--- src/rtl/game_move_committer.sv ---
// Move committer for the 8x8 board: sweeps the board RAM clear, hands each move
// request to game_judger over en/done, and writes accepted stones back into the RAM.
`ifndef SIDE_RED
`define SIDE_RED 1'b0
`endif
`ifndef SIDE_GREEN
`define SIDE_GREEN 1'b1
`endif
`ifndef JUDGER_INVALID
`define JUDGER_INVALID 2'd0
`endif
`ifndef JUDGER_VALID
`define JUDGER_VALID 2'd1
`endif
`ifndef JUDGER_WIN
`define JUDGER_WIN 2'd2
`endif

module game_move_committer #(
    parameter logic FIRST_SIDE  = `SIDE_RED,
    parameter int   BOARD_CELLS = 64
) (
    input  logic       clk,
    input  logic       rst_n,
    input  logic       new_game,
    input  logic       move_valid,
    input  logic [5:0] move_pos,
    output logic       move_ready,
    output logic       judger_en,
    output logic       judger_color,
    output logic [5:0] judger_pos,
    input  logic [1:0] judger_result,
    input  logic       judger_done,
    output logic       ram_wr_en,
    output logic [5:0] ram_wr_addr,
    output logic [1:0] ram_wr_data,
    output logic       resp_valid,
    output logic [1:0] resp_result,
    output logic       side,
    output logic [6:0] move_count,
    output logic       game_over,
    output logic       winner,
    output logic       draw
);

    typedef enum logic [2:0] {
        S_CLEAR   = 3'd0,
        S_IDLE    = 3'd1,
        S_JUDGE   = 3'd2,
        S_COMMIT  = 3'd3,
        S_RELEASE = 3'd4,
        S_OVER    = 3'd5
    } state_t;

    localparam logic [6:0] FULL_COUNT = 7'(BOARD_CELLS);

    state_t     state_r;
    logic [6:0] sweep_r;
    logic [1:0] result_r;

    function automatic logic [1:0] stone_code(input logic color);
        return (color == `SIDE_RED) ? 2'b10 : 2'b01;
    endfunction

    // Control FSM; every output is a register updated alongside the state.
    always_ff @(posedge clk) begin
        if (!rst_n || new_game) begin
            state_r      <= S_CLEAR;
            sweep_r      <= 7'd0;
            result_r     <= `JUDGER_INVALID;
            move_ready   <= 1'b0;
            judger_en    <= 1'b0;
            judger_color <= 1'b0;
            judger_pos   <= 6'd0;
            ram_wr_en    <= 1'b0;
            ram_wr_addr  <= 6'd0;
            ram_wr_data  <= 2'b00;
            resp_valid   <= 1'b0;
            resp_result  <= `JUDGER_INVALID;
            side         <= FIRST_SIDE;
            move_count   <= 7'd0;
            game_over    <= 1'b0;
            winner       <= 1'b0;
            draw         <= 1'b0;
        end else begin
            ram_wr_en  <= 1'b0;
            resp_valid <= 1'b0;
            move_ready <= 1'b0;
            case (state_r)
                S_CLEAR: begin
                    // The last sweep write is visible in the final S_CLEAR cycle.
                    if (sweep_r < FULL_COUNT) begin
                        ram_wr_en   <= 1'b1;
                        ram_wr_addr <= sweep_r[5:0];
                        ram_wr_data <= 2'b00;
                        sweep_r     <= sweep_r + 7'd1;
                    end else begin
                        state_r    <= S_IDLE;
                        move_ready <= 1'b1;
                    end
                end
                S_IDLE: begin
                    if (move_valid && move_ready) begin
                        judger_pos   <= move_pos;
                        judger_color <= side;
                        judger_en    <= 1'b1;
                        state_r      <= S_JUDGE;
                    end else begin
                        move_ready <= 1'b1;
                    end
                end
                S_JUDGE: begin
                    if (judger_done) begin
                        result_r <= judger_result;
                        if (judger_result == `JUDGER_INVALID) begin
                            judger_en   <= 1'b0;
                            resp_valid  <= 1'b1;
                            resp_result <= judger_result;
                            state_r     <= S_RELEASE;
                        end else begin
                            ram_wr_en   <= 1'b1;
                            ram_wr_addr <= judger_pos;
                            ram_wr_data <= stone_code(judger_color);
                            state_r     <= S_COMMIT;
                        end
                    end else begin
                        state_r <= S_JUDGE;
                    end
                end
                S_COMMIT: begin
                    if (move_count != FULL_COUNT) begin
                        move_count <= move_count + 7'd1;
                    end else begin
                        move_count <= move_count;
                    end
                    if (result_r == `JUDGER_WIN) begin
                        game_over <= 1'b1;
                        winner    <= judger_color;
                    end else if ((move_count + 7'd1) == FULL_COUNT) begin
                        game_over <= 1'b1;
                        draw      <= 1'b1;
                    end else begin
                        side <= ~side;
                    end
                    judger_en   <= 1'b0;
                    resp_valid  <= 1'b1;
                    resp_result <= result_r;
                    state_r     <= S_RELEASE;
                end
                S_RELEASE: begin
                    // Holding here until done falls keeps en low between requests.
                    if (!judger_done) begin
                        if (game_over) begin
                            state_r <= S_OVER;
                        end else begin
                            state_r    <= S_IDLE;
                            move_ready <= 1'b1;
                        end
                    end else begin
                        state_r <= S_RELEASE;
                    end
                end
                S_OVER: begin
                    state_r <= S_OVER;
                end
                default: begin
                    state_r <= S_CLEAR;
                    sweep_r <= 7'd0;
                end
            endcase
        end
    end

endmodule

--- config.mk ---
export PLATFORM = asap7
export DESIGN_NAME = game_move_committer
export DESIGN_NICKNAME = d
export VERILOG_FILES = /design/src/rtl/game_move_committer.sv
export SDC_FILE = /design/constraint.sdc
export NUM_CORES = 1
export LEC_CHECK = 0
export ABC_AREA = 1
export BUFFER_PORTS_ARGS = -buffer_cell BUFx2_ASAP7_75t_R
export CAP_MARGIN = 10
export CORE_UTILIZATION = 55
export CORNER = BC
export DETAILED_ROUTE_END_ITERATION = 16
export PLACE_DENSITY = 0.79
export SYNTH_ARGS = -nofsm -noshare
export SYNTH_HDL_FRONTEND = slang
export SYNTH_SLANG_ARGS = --single-unit
--- constraint.sdc ---
# times in ps, capacitances in fF
create_clock -name clk -period 215 [get_ports clk]
set_input_delay 43 -clock clk [delete_from_list [all_inputs] [get_ports clk]]
set_output_delay 43 -clock clk [all_outputs]
set_load 5 [all_outputs]
Yosys cells after proc, flatten, opt, wreduce, memory -nomap -nowiden --
Cells that the tools add are included.
Word-level totals: register bits 44, input bits 13, output and inout port bits 32, word-level logic and storage cells 99
Operators by class: $add $sub $neg 2, $lt $le $gt $ge 1, equal/unequal tests 14, multiplexer cells 39, bitwise logic cells 4, reductions and logical operators 22
Operator list (count):
- $mux W3 | 6
- $mux W6 | 3
- $pmux W3 S6 | 1
- $add A7 B1 Y7 const B | 2
- $mux W1 | 14
- $pmux W7 S2 | 1
- $reduce_and A2 Y1 | 7
- $mux W2 | 6
- $ne A2 B2 Y1 const B | 6
- $pmux W6 S2 | 1
- $reduce_and A3 Y1 | 3
- $pmux W2 S2 | 2
- $reduce_and A4 Y1 | 2
- $eq A7 B7 Y1 const B | 1
- $lt A7 B7 Y1 const B | 1
- $mux W7 | 1
- $ne A7 B7 Y1 const B | 1
- $eq A3 B2 Y1 const B | 2
- $eq A3 B3 Y1 const B | 2
- $pmux W1 S3 | 2
- $reduce_bool A2 Y1 | 3
- $reduce_or A5 Y1 | 1
- $not A1 Y1 | 4
- $pmux W1 S2 | 2
- 8 further kinds | 8

Logic depth before layout (Yosys ltp) --
Gate-level depths: netlist of run 1.
word-level depth 4, gate-level depth with buffers 9, mapped depth without buffers 7

Least setup slack after synthesis of run 1 --
Ideal clock, no wire load.
path type register to register, start register state_r[2], end register ram_wr_addr[4], library setup time 15.3 ps, arrival time 171.3 ps, data required time 199.7 ps, path slack 28.3 ps, cell stages (with the launch flop) 8, buffers on the path 2, period minus slack after synthesis 186.7 ps, cell sequence DFFHQNx1 BUFx6f NAND2x2 NOR3x2 AOI21x1 BUFx6f OAI21x1 NOR2x2
Between the ends: longest elaborated chain between the ends 3, elaborated cells on any way between the ends 8, classes of those cells eq/ne (4); mux (1); reduce/logical (3)
Ends and longest elaborated chain:
- start, declared | RTL line 57 | state_t state_r;
- start signal, assigned | RTL line 68 | state_r <= S_CLEAR;
- start signal, assigned | RTL line 98 | state_r <= S_IDLE;
- start signal, assigned | RTL line 107 | state_r <= S_JUDGE;
- $eq A3 B2 Y1 / $logic_not A3 Y1 (equally long branches) | RTL line 89 | case (state_r)
- $ne A2 B2 Y1 (no source line) / $reduce_bool A2 Y1 (equally long branches)
- $reduce_and A4 Y1 (no source line)
- end signal, assigned | RTL line 94 | ram_wr_addr <= sweep_r[5:0];
- end signal, assigned | RTL line 122 | ram_wr_addr <= judger_pos;
- end, declared | RTL line 35 | output logic [5:0] ram_wr_addr,
Several ways; a longest one is shown, not always the timed one. A chain may end at the register's enable or synchronous reset.

Worst setup path after layout of run 1 --
start register state_r[0], end register move_count[3]
Between the ends: longest elaborated chain between the ends 2
Ends and longest elaborated chain:
- $eq A3 B2 Y1 | RTL line 89
- $reduce_and A2 Y1 (no source line)
- end signal, assigned | RTL line 132 | move_count <= move_count + 7'd1;
- end signal, assigned | RTL line 134 | move_count <= move_count;
- end, declared | RTL line 40 | output logic [6:0] move_count,
No other way between the ends.

==> results.md, run 1 <==
- Outcome: finished clean
- Max Buffers Root-to-Sink: 2
- Syn Nets: 311
- Syn_area_per_cell: 0.123 µm²
- Post-Syn Instances: 298
- Final ANT Viol Nets: 0
- Max Fanout on Critical Path: 11
- Num CTS Buffers: 5
- Area contributors post-synth: DFFHQNx1, OAI21x1, AOI21x1
- Setup Fix Bufs, Post-CTS: 0
- Placed insts: 400
- Final period util: 90.5%
- CP max stage delay: 62 ps
- Syn. warnings: 1
- WP buf/inv: 2
- Worst Path Arrival: 224 ps
- Vias in the first global route: 2451
- H-tree Lvls: 2
- Unrepaired setup endpoints after global routing: no
- Residual DRC: 0
- Final setup viols: 0
- Finished Core Util: 67.1%
- Initial Util: 58.0%
- Initial DRT Pass Iterations: 4
- Worst EP required: 245 ps
- Die ar.: 104 µm²
- Final min period: 195 ps
- Worst-Margin Slew: 78.7 ps
- Final Max Tran Viols: 0
- FFs w/ async S/R, synth: 0%
- Top cell type's share of synthesized area: 34.9%
- Routed wire length: 625 µm
- Unique masters post-synth: 29
- CP endpoint kind: flip-flop
- TritonCTS Sinks: 44
- Cell taking the most area after synthesis: DFFHQNx1
- Setup Skew: 3.40 ps
- Max Fclk: 5140 MHz
- Critical Setup Path Class: flip-flop to flip-flop
- Hold_buf cts: 0
- Clk root buf: BUFx2
- Peak VDD IR: 3.88 mV
- Layout fillers: 377
- CORE AREA: 63.4 µm²
- CP Cell Sequence: INVx1 > NAND3x1 > AOI21x1 > INVx1 > NAND2x1 > AOI21x1
- Power per cell area: 13600 nW/µm²
- Pin count of the biggest net entering global routing: 26
- Top cell family by delay on the critical path: flip-flops
- Final TNS setup: 0 ps
- Share of layout cells above drive strength 1: 27.7%
- Seq/Total Area, Yosys: 34.9%
- Final hold vios: 0
- CTS tree: built
- GRT Util Overall: 8.12%
- IO Port Bufs: 44
- First-pass GRT wire length: 1070 µm
- # rows: 29
- Die Wd: 10.2 µm
- Max Cap Viol: 0
- Post-cts sizing count: 0
- Wire per inst: 1.53 µm
- Via count: 2469
- Critical path's slowest cell: DFFHQNx1
- Drt initial violations: 54
- Io pins: 45
- Total global routing overflow: 0
- DIE HEIGHT: 10.2 µm
- Nets: 362
- Synth Flop Type: DFFHQNx1
- Leakage: 26.2 nW
- Slew margin rel.: 75.4%
- Hold crit path type: primary input to flip-flop
- Hpwl dp: 491 µm
- Avg Vias per Cell: 6.05
- Area growth, synth to finish: 15.7%
- GP Congestion: 0.547
- Critical Path Start Type: flip-flop
- Finished Layout Cells: 408
- Worst skew pair latency: 41 ps
- Register bit count reported by yosys: 44
- Mapped Area: 36.8 µm²
- CTS clk-pin slew, worst paths: 33 ps
- Antenna diode count: 0
-- registers in the layout, summed over array words and instances (netlist names) --
name          cells
game_over         1
draw              1
judger_color      1
resp_result       2
result_r          2
ram_wr_en         1
sweep_r           7
judger_en         1
move_ready        1
ram_wr_data       2
side              1
state_r           3
ram_wr_addr       6
resp_valid        1
move_count        7
judger_pos        6
winner            1
-- report_power, final --
part	leakage (nW)	internal, W	switching (W)
Clock	0.951	0.000128	0.000108
Combinational	18.0	0.0000122	0.0000195
Sequential	7.25	0.000308	0.00000119
Total	26.2	0.000448	0.000129
-- kinds of logic after synthesis --
kind of cell,synth area share [%]
xor gates and xnor gates,0.872
buffers and inverters,9.98
AOI/OAI and AO/OA,26.3
DFF,34.9
and+or+nand+nor,28.0
-- stage by stage --
step	hold slack (ps)	worst slack (ps)	cell area (µm²)	total power, W
floorplan	38.0	28.3	36.8	0.000344
global placement	39.8	27.3	41.5	0.000353
detailed placement	39.8	24.7	41.5	0.000353
CTS	11.8	21.0	42.6	0.000579
global route	9.84	12.2	42.6	0.000590
finish	11.6	20.4	42.6	0.000577
-- worst min-delay path, delay by kind of cell --
kind                   cells  cell delay [ps]
AOI/OAI and AO/OA          2               14
buffers and inverters      1               11
-- cells in the mapped netlist (4+ instances only) --
master / instances
NOR2x1: 34
BUFx6f: 4
BUFx2: 4
OAI21x1: 32
OA21x2: 11
NOR3x1: 6
NAND3x1: 7
AOI21x1: 30
INVx1: 55
NAND2x1: 31
AND2x2: 11
AO21x1: 6
DFFHQNx1: 44
-- path summary, 6_finish.rpt --
path	from	to	slack (ps)	cells past startpoint
hold reg to reg	sweep_r[3]	sweep_r[3]	40	1
hold / removal	move_pos[1]	judger_pos[1]	12	3
setup / recovery	state_r[0]	move_count[3]	20	6
setup reg to reg	state_r[0]	move_count[3]	20	6
-- layout by cell type (no fill, tap or decap), drive strengths merged --
master,n
AND3,3
OR4,1
OR2,1
AO21,6
AOI21,30
BUF,61
XOR2,2
NAND2,32
AOI22,1
OA211,1
NAND3,7
OA21,11
DFFHQN,44
NOR3,7
AOI211,3
AND2,12
OAI21,32
INV,58
NOR2,37
OR3,1
-- per-layer routing --
layer | GRT usage [%] | part of all wire, % | wire length, µm
M2 | 17.5 | 39 | 241
M3 | 16.2 | 48 | 301
M4 | 3.34 | 9.4 | 59
M5 | 2.52 | 3.5 | 22
M6 | 0 | 0 | 0
M7 | 0 | 0 | 0
-- layout make-up --
class | count | area (µm²) | area share [%]
clock buffers | 7 | 1.04 | 2.43
clock inverters | 1 | 0.0729 | 0.171
inverters | 57 | 2.57 | 6.03
multi-input cells | 187 | 20.3 | 47.7
flip-flops and latches | 44 | 12.8 | 30.1
well taps | 58 | 1.69 | 3.97
repair buffers | 54 | 4.08 | 9.59
No activity file was read; power rests on OpenSTA's default activity.
==> inputs of run 2 (changes only) <==
ABC_AREA = unset   (was 1)
PLACE_DENSITY = 0.8   (was 0.79)
==> run 2 against run 1 <==
Utilization down 0.62 points. Largest cell class unchanged. Wire length is 10% lower. Clock-buffer cell count stayed put. Critical endpoint is now ram_wr_data[1]. Register-to-register slack better by 5 ps. Highest routed layer unchanged.
==> results.md, run 2 <==
- Mapped Area: 31.7 µm² (-14%)
- Nets: 308 (-15%)
- Reg-to-reg startpoint: state_r[0]
- Clk root buf: BUFx2
- Post-synth top cells: DFFHQNx1, INVx1, NAND2x1
- Power per cell area: 13800 nW/µm² (+1.9%)
- Routed wire length: 560 µm (-10%)
- Vias in the first global route: 2180 (-11%)
- Dpl ws: 32.1 ps (+7.41 ps)
- Max Fanout on Critical Path: 19 (+8)
- Share of layout cells above drive strength 1: 33.8% (+6.1 points)
- CTS clk-pin slew, worst paths: 29 ps (-4 ps)
- Placed insts: 342 (-14%)
- Layout fillers: 309 (-18%)
- Final ANT Viol Nets: 0 (unchanged)
- WHS: 20.0 ps (+8.42 ps)
- IO Port Bufs: 44 (unchanged)
- Max Fclk: 5280 MHz (+2.6%)
- Unique masters post-synth: 32 (+10%)
- Hpwl dp: 428 µm (-13%)
- Adder-cell share of the synthesized area: 0% (unchanged)
- Final TNS setup: 0 ps (unchanged)
- Max Cap Viol: 0 (unchanged)
- Hold_buf cts: 0 (unchanged)
- Num CTS Buffers: 5 (unchanged)
- Worst Path Arrival: 218 ps (-6 ps)
- Synth Flop Type: DFFHQNx1
- Seq/Total Area, Yosys: 40.5% (+5.6 points)
- Worst-Margin Slew: 74.5 ps (-4.27 ps)
- Worst EP required: 243 ps (about the same)
- Worst setup margin: 25.4 ps (+5.00 ps)
- Total global routing overflow: 0 (unchanged)
- Final min period: 190 ps (-5.00 ps)
- Die Wd: 9.59 µm (-5.8%)
- Final period util: 88.2% (-2.3 points)
- Outcome: finished clean
- Post-cts sizing count: 0 (unchanged)
- DIE HEIGHT: 9.59 µm (-5.8%)
- Finished Layout Cells: 350 (-14%)
- Syn Nets: 264 (-15%)
- Area growth, synth to finish: 15.6% (about the same)
- Top cell type's share of synthesized area: 40.5% (+5.6 points)
- Worst skew pair latency: 41 ps (about the same)
- Hold Startpoint: move_pos[1]
- Final setup viols: 0 (unchanged)
- Pin count of the biggest net entering global routing: 20 (-23%)
- XOR/XNOR Fraction of Synth Area: 1.06% (+0.19 points)
- GP Congestion: 0.517 (-5.5%)
- Initial DRT Pass Iterations: 4 (unchanged)
- Commonest non-fill, non-tap cell in the layout: BUFx2
- Most frequent cells in the layout: BUFx2, DFFHQNx1, INVx1
- Drt initial violations: 53 (-1.9%)
- Wire per inst: 1.60 µm (+4.4%)
- Antenna diode count: 0 (unchanged)
- Die ar.: 92.0 µm² (-11%)
- Critical Path Start Type: flip-flop
- Io pins: 45 (unchanged)
- Most frequent cell after synthesis: DFFHQNx1
- Avg Vias per Cell: 6.63 (+9.5%)
- Leakage: 23.8 nW (-9.2%)
- Power, Total: 0.000506 W (-12%)
- # rows: 27 (-6.9%)
- Compound-gate portion of the synthesized area: 24.7% (-1.6 points)
- Simple-Gate Fraction of Synth Area: 23.2% (-4.8 points)
- CORE AREA: 55.1 µm² (-13%)
- Post-Syn Instances: 251 (-16%)
- Residual DRC: 0 (unchanged)
- Slew margin rel.: 76.7% (+1.3 points)
- Hold crit path type: primary input to flip-flop
- Combinational family with the most area after synthesis: compound AO/OA/AOI/OAI gates
- Unrepaired setup endpoints after global routing: no
- Final Max Tran Viols: 0 (unchanged)
- Register bit count reported by yosys: 44 (unchanged)
- CP startpoint: state_r[0]
- Syn_area_per_cell: 0.126 µm² (+2.3%)
- CP endpoint kind: flip-flop
- Peak VDD IR: 3.19 mV (-18%)
- First-pass GRT wire length: 943 µm (-12%)
- TritonCTS Sinks: 44 (unchanged)
- Final hold vios: 0 (unchanged)
- Setup Fix Bufs, Post-CTS: 0 (unchanged)
- H-tree Lvls: 2 (unchanged)
- Via count: 2319 (-6.1%)
- Setup Skew: 3.40 ps (+0.00124 ps)
- CTS tree: built
- Max Buffers Root-to-Sink: 2 (unchanged)
- GRT Util Overall: 8.00% (-0.12 points)
- Setup slack, reg-to-reg: 25 ps (+5 ps)
- Area contributors post-synth: DFFHQNx1, INVx1, NAND2x1
- Syn. warnings: 1 (unchanged)
- Critical Setup Path Class: flip-flop to flip-flop
- Regs by FF count: move_count (7), sweep_r (7)
- Initial Util: 57.5% (-0.51 points)
- FFs w/ async S/R, synth: 0% (unchanged)
- Cell taking the most area after synthesis: DFFHQNx1
run 2: cell types whose count changed after synthesis, sizes merged, moves of 8 or more:
cell / previous run / this run
AND2: 12 / 4
AND3: 3 / 14
NOR2: 37 / 6
AO21: 6 / 17
NAND2: 32 / 20
OAI21: 32 / 7
OAI22: 0 / 8
INV: 57 / 44
OA211: 1 / 15
AND4: 0 / 9
OR3: 1 / 9
AOI21: 30 / 9
run 2: kinds of logic after synthesis:
family,after synthesis
and+or+nand+nor,77
AOI/OAI and AO/OA,69
buffers and inverters,59
DFF,44
xor gates and xnor gates,2
run 2: where the power goes:
| group | internal (W) | total, W | switching, W | leakage, nW |
|---|---|---|---|---|
| clock | 0.0000718 | 0.000174 | 0.000102 | 0.538 |
| combinational | 0.00000945 | 0.0000233 | 0.0000138 | 16.0 |
| sequential | 0.000308 | 0.000309 | 0.00000133 | 7.25 |
run 2: layer usage:
layer | vias up | global-route usage [%] | wire (µm)
M7 | - | 0 | 0
M6 | 0 | 0 | 0
M5 | 0 | 3.05 | 21
M4 | 27 | 3.10 | 62
M3 | 122 | 14.4 | 250
M2 | 1227 | 18.8 | 225
M1 | 943 | - | -
run 2: final cells by class:
| type | count | area, µm² | area share, % |
|---|---|---|---|
| well taps | 54 | 1.57 | 4.30 |
| flip-flops and latches | 44 | 12.8 | 35.0 |
| clock inverters | 1 | 0.0729 | 0.199 |
| clock buffers | 7 | 0.671 | 1.83 |
| multi-input cells | 148 | 15.5 | 42.3 |
| inverters | 44 | 1.97 | 5.37 |
| repair buffers | 52 | 4.02 | 11.0 |
run 2: per-stage QoR:
step	instance area (µm²)	util [%]
floorplan	31.7	-
global placement	35.9	65.2
detailed placement	35.9	65.2
CTS	36.7	66.5
global route	36.7	66.5
finish	36.7	66.5
run 2: worst paths after layout:
path / endpoint / cells after the start
max: ram_wr_data[1] / 4
max reg2reg: ram_wr_data[1] / 4
min reg2reg: ram_wr_data[0] / 1
min: judger_pos[1] / 2
run 2: critical path: stages (launching register included):
cell and delay [ps]:
DFFHQNx1 41, BUFx6f 18, AND4x1 37, OR3x1 56, OAI22x1 17
==> inputs of run 3 (changes only) <==
CORE_UTILIZATION = 38   (was 55)
GPL_TIMING_DRIVEN = 0   (was unset)
PLACE_DENSITY = unset   (was 0.8)
==> run 3 against run 2 <==
Worst hold slack worse by 1.4 ps. Cell area is 3.3% higher. Wire length is 10% higher. Worst setup slack better by 10 ps. Sequential cell count stayed put. Critical path depth is 3 higher. Cell count is 5.1% higher. Utilization is 20 points lower. Critical path type unchanged. Register-to-register slack better by 10 ps. First-iteration DRC count is 26% lower.
==> results.md, run 3 (synthesis gave the netlist of run 2 again) <==
- Outcome: finished clean
- Die Wd: 11.1 µm (+16%)
- Max Fclk: 5570 MHz (+5.6%)
- Residual DRC: 0 (unchanged)
- Drt initial violations: 39 (-26%)
- CP Cell Sequence: BUFx3 > NAND2x1 > OR4x1 > BUFx3 > BUFx3 > NAND2x1 > OA211x2
- Clk root buf: BUFx2
- Worst skew pair latency: 41 ps (about the same)
- GRT Util Overall: 6.16% (-1.8 points)
- TritonCTS Sinks: 44 (unchanged)
- Power per cell area: 15000 nW/µm² (+8.9%)
- Reg2Reg Capture Point: judger_color
- H-tree Lvls: 2 (unchanged)
- Hold Startpoint: move_pos[0]
- Io pins: 45 (unchanged)
- Hold_buf cts: 0 (unchanged)
- Power, Total: 0.000570 W (+13%)
- Antenna diode count: 0 (unchanged)
- Final Max Tran Viols: 0 (unchanged)
- Unrepaired setup endpoints after global routing: no
- Initial DRT Pass Iterations: 3 (-1)
- Max Buffers Root-to-Sink: 2 (unchanged)
- Max Fanout on Critical Path: 10 (-9)
- Leakage: 24.9 nW (+4.7%)
- Pin count of the biggest net entering global routing: 15 (-25%)
- Worst-Margin Slew: 81.5 ps (+7.08 ps)
- Wire per inst: 1.68 µm (+4.8%)
- Peak VDD IR: 5.60 mV (+76%)
- Worst Path Arrival: 213 ps (-5 ps)
- Final TNS setup: 0 ps (unchanged)
- Regs by FF count: move_count (7), sweep_r (7)
- Setup Fix Bufs, Post-CTS: 0 (unchanged)
- CTS tree: built
- Critical Setup Path Class: flip-flop to flip-flop
- Avg Vias per Cell: 6.36 (-3.9%)
- Final setup viols: 0 (unchanged)
- Critical Path Start Type: flip-flop
- Hpwl dp: 465 µm (+8.7%)
- Routed wire length: 617 µm (+10%)
- Area growth, synth to finish: 19.5%
- Final min period: 180 ps (-10.0 ps)
- R2R cell count: 7 (+3)
- IO Port Bufs: 43 (-2.3%)
- CP max stage delay: 40 ps (-16 ps)
- Worst EP required: 249 ps (+5 ps)
- End point of the critical path: judger_color
- Most frequent cells in the layout: BUFx2, DFFHQNx1, INVx1
- CTS clk-pin slew, worst paths: 31 ps (+2 ps)
- DIE HEIGHT: 11.1 µm (+16%)
- Final ANT Viol Nets: 0 (unchanged)
- Via count: 2342 (+0.99%)
- GP Congestion: 0.513 (-0.68%)
- First-pass GRT wire length: 989 µm (+4.9%)
- Share of layout cells above drive strength 1: 35.1% (+1.3 points)
- Hold crit path type: primary input to flip-flop
- CP startpoint: state_r[1]
- WL M3: 259 µm (+3.6%)
- Post-cts sizing count: 0 (unchanged)
- # rows: 33 (+22%)
- Max Cap Viol: 0 (unchanged)
- WL M2: 268 µm (+19%)
- Final hold vios: 0 (unchanged)
- Initial Util: 39.2% (-18 points)
- CP endpoint kind: flip-flop
- Vias in the first global route: 2138 (-1.9%)
- Num CTS Buffers: 5 (unchanged)
- Slew margin rel.: 74.5% (-2.2 points)
- Layout fillers: 465 (+50%)
- Total global routing overflow: 0 (unchanged)
- Final period util: 83.5% (-4.7 points)
- Die ar.: 124 µm² (+35%)
- Nets: 314 (+1.9%)
- Crit path top cell by count: BUFx3
- Commonest non-fill, non-tap cell in the layout: BUFx2
- Reg-to-reg startpoint: state_r[1]
- Detailed-routed wire length on M4: 63 µm (+1.6%)
- Critical path's slowest cell: DFFHQNx1
- Setup slack, reg-to-reg: 35 ps (+10 ps)
- CORE AREA: 80.8 µm² (+47%)
- Setup Skew: 3.52 ps (+0.119 ps)
==> run 3: cell count changes in the layout (fill, tap and decap cells not counted) <==
cell	previous run	this run
BUFx4f	0	3
BUFx6f	2	1
BUFx2	50	53
BUFx24	0	1
==> run 3: how the worst min path moves through the flow <==
stage,slack [ps],depth (start not counted),to
finish,19,2,judger_pos[0]
global route,16,2,judger_pos[0]
CTS,18,2,judger_pos[0]
detailed placement,35,1,ram_wr_addr[5]
global placement,35,1,ram_wr_addr[1]
floorplan,34,1,ram_wr_addr[0]
==> run 3: area by class of cell <==
class                           instances  area, µm²  area share (%)
Multi-Input combinational cell        148       15.5            41.0
Sequential cell                        44       12.8            33.9
Timing Repair Buffer                   43       3.13            8.28
Inverter                               44       1.97            5.20
Tap cell                               66       1.92            5.08
Buffer                                 15       1.39            3.66
Clock buffer                            7       1.04            2.73
Clock inverter                          1     0.0729           0.193
==> run 3: per-layer routing <==
| metal | global-route usage [%] | part of all wire [%] | up-vias |
|---|---|---|---|
| M1 | - | - | 956 |
| M2 | 15.2 | 43 | 1229 |
| M3 | 10.5 | 42 | 130 |
| M4 | 2.09 | 10 | 27 |
| M5 | 2.58 | 4.2 | 0 |
| M6 | 0 | 0 | 0 |
| M7 | 0 | 0 | - |
==> run 3: critical path: cells and delay by family (launching register included) <==
| family | cells | cell delay, ps |
|---|---|---|
| simple gates | 3 | 49 |
| flops | 1 | 40 |
| buf+inv | 3 | 60 |
| compound gates | 1 | 20 |
==> run 3: per-stage QoR <==
| step | instances | worst slack, ps | area, µm² | hold slack [ps] | util (%) |
|---|---|---|---|---|---|
| after floorplan | 251 | 41.8 | 31.7 | 34.4 | - |
| after CTS | 368 | 35.5 | 37.9 | 17.9 | 46.8 |
| final | 368 | 35.5 | 37.9 | 18.6 | 46.8 |
| after global routing | 368 | 30.2 | 37.9 | 16.5 | 46.8 |
| after global placement | 360 | 36.0 | 36.8 | 35.3 | 45.5 |
| after detailed placement | 360 | 35.6 | 36.8 | 35.5 | 45.5 |
==> run 3: power breakdown <==
group | switching, W | internal (W)
combinational | 0.0000139 | 0.00000931
clock | 0.000109 | 0.000128
sequential | 0.00000141 | 0.000308
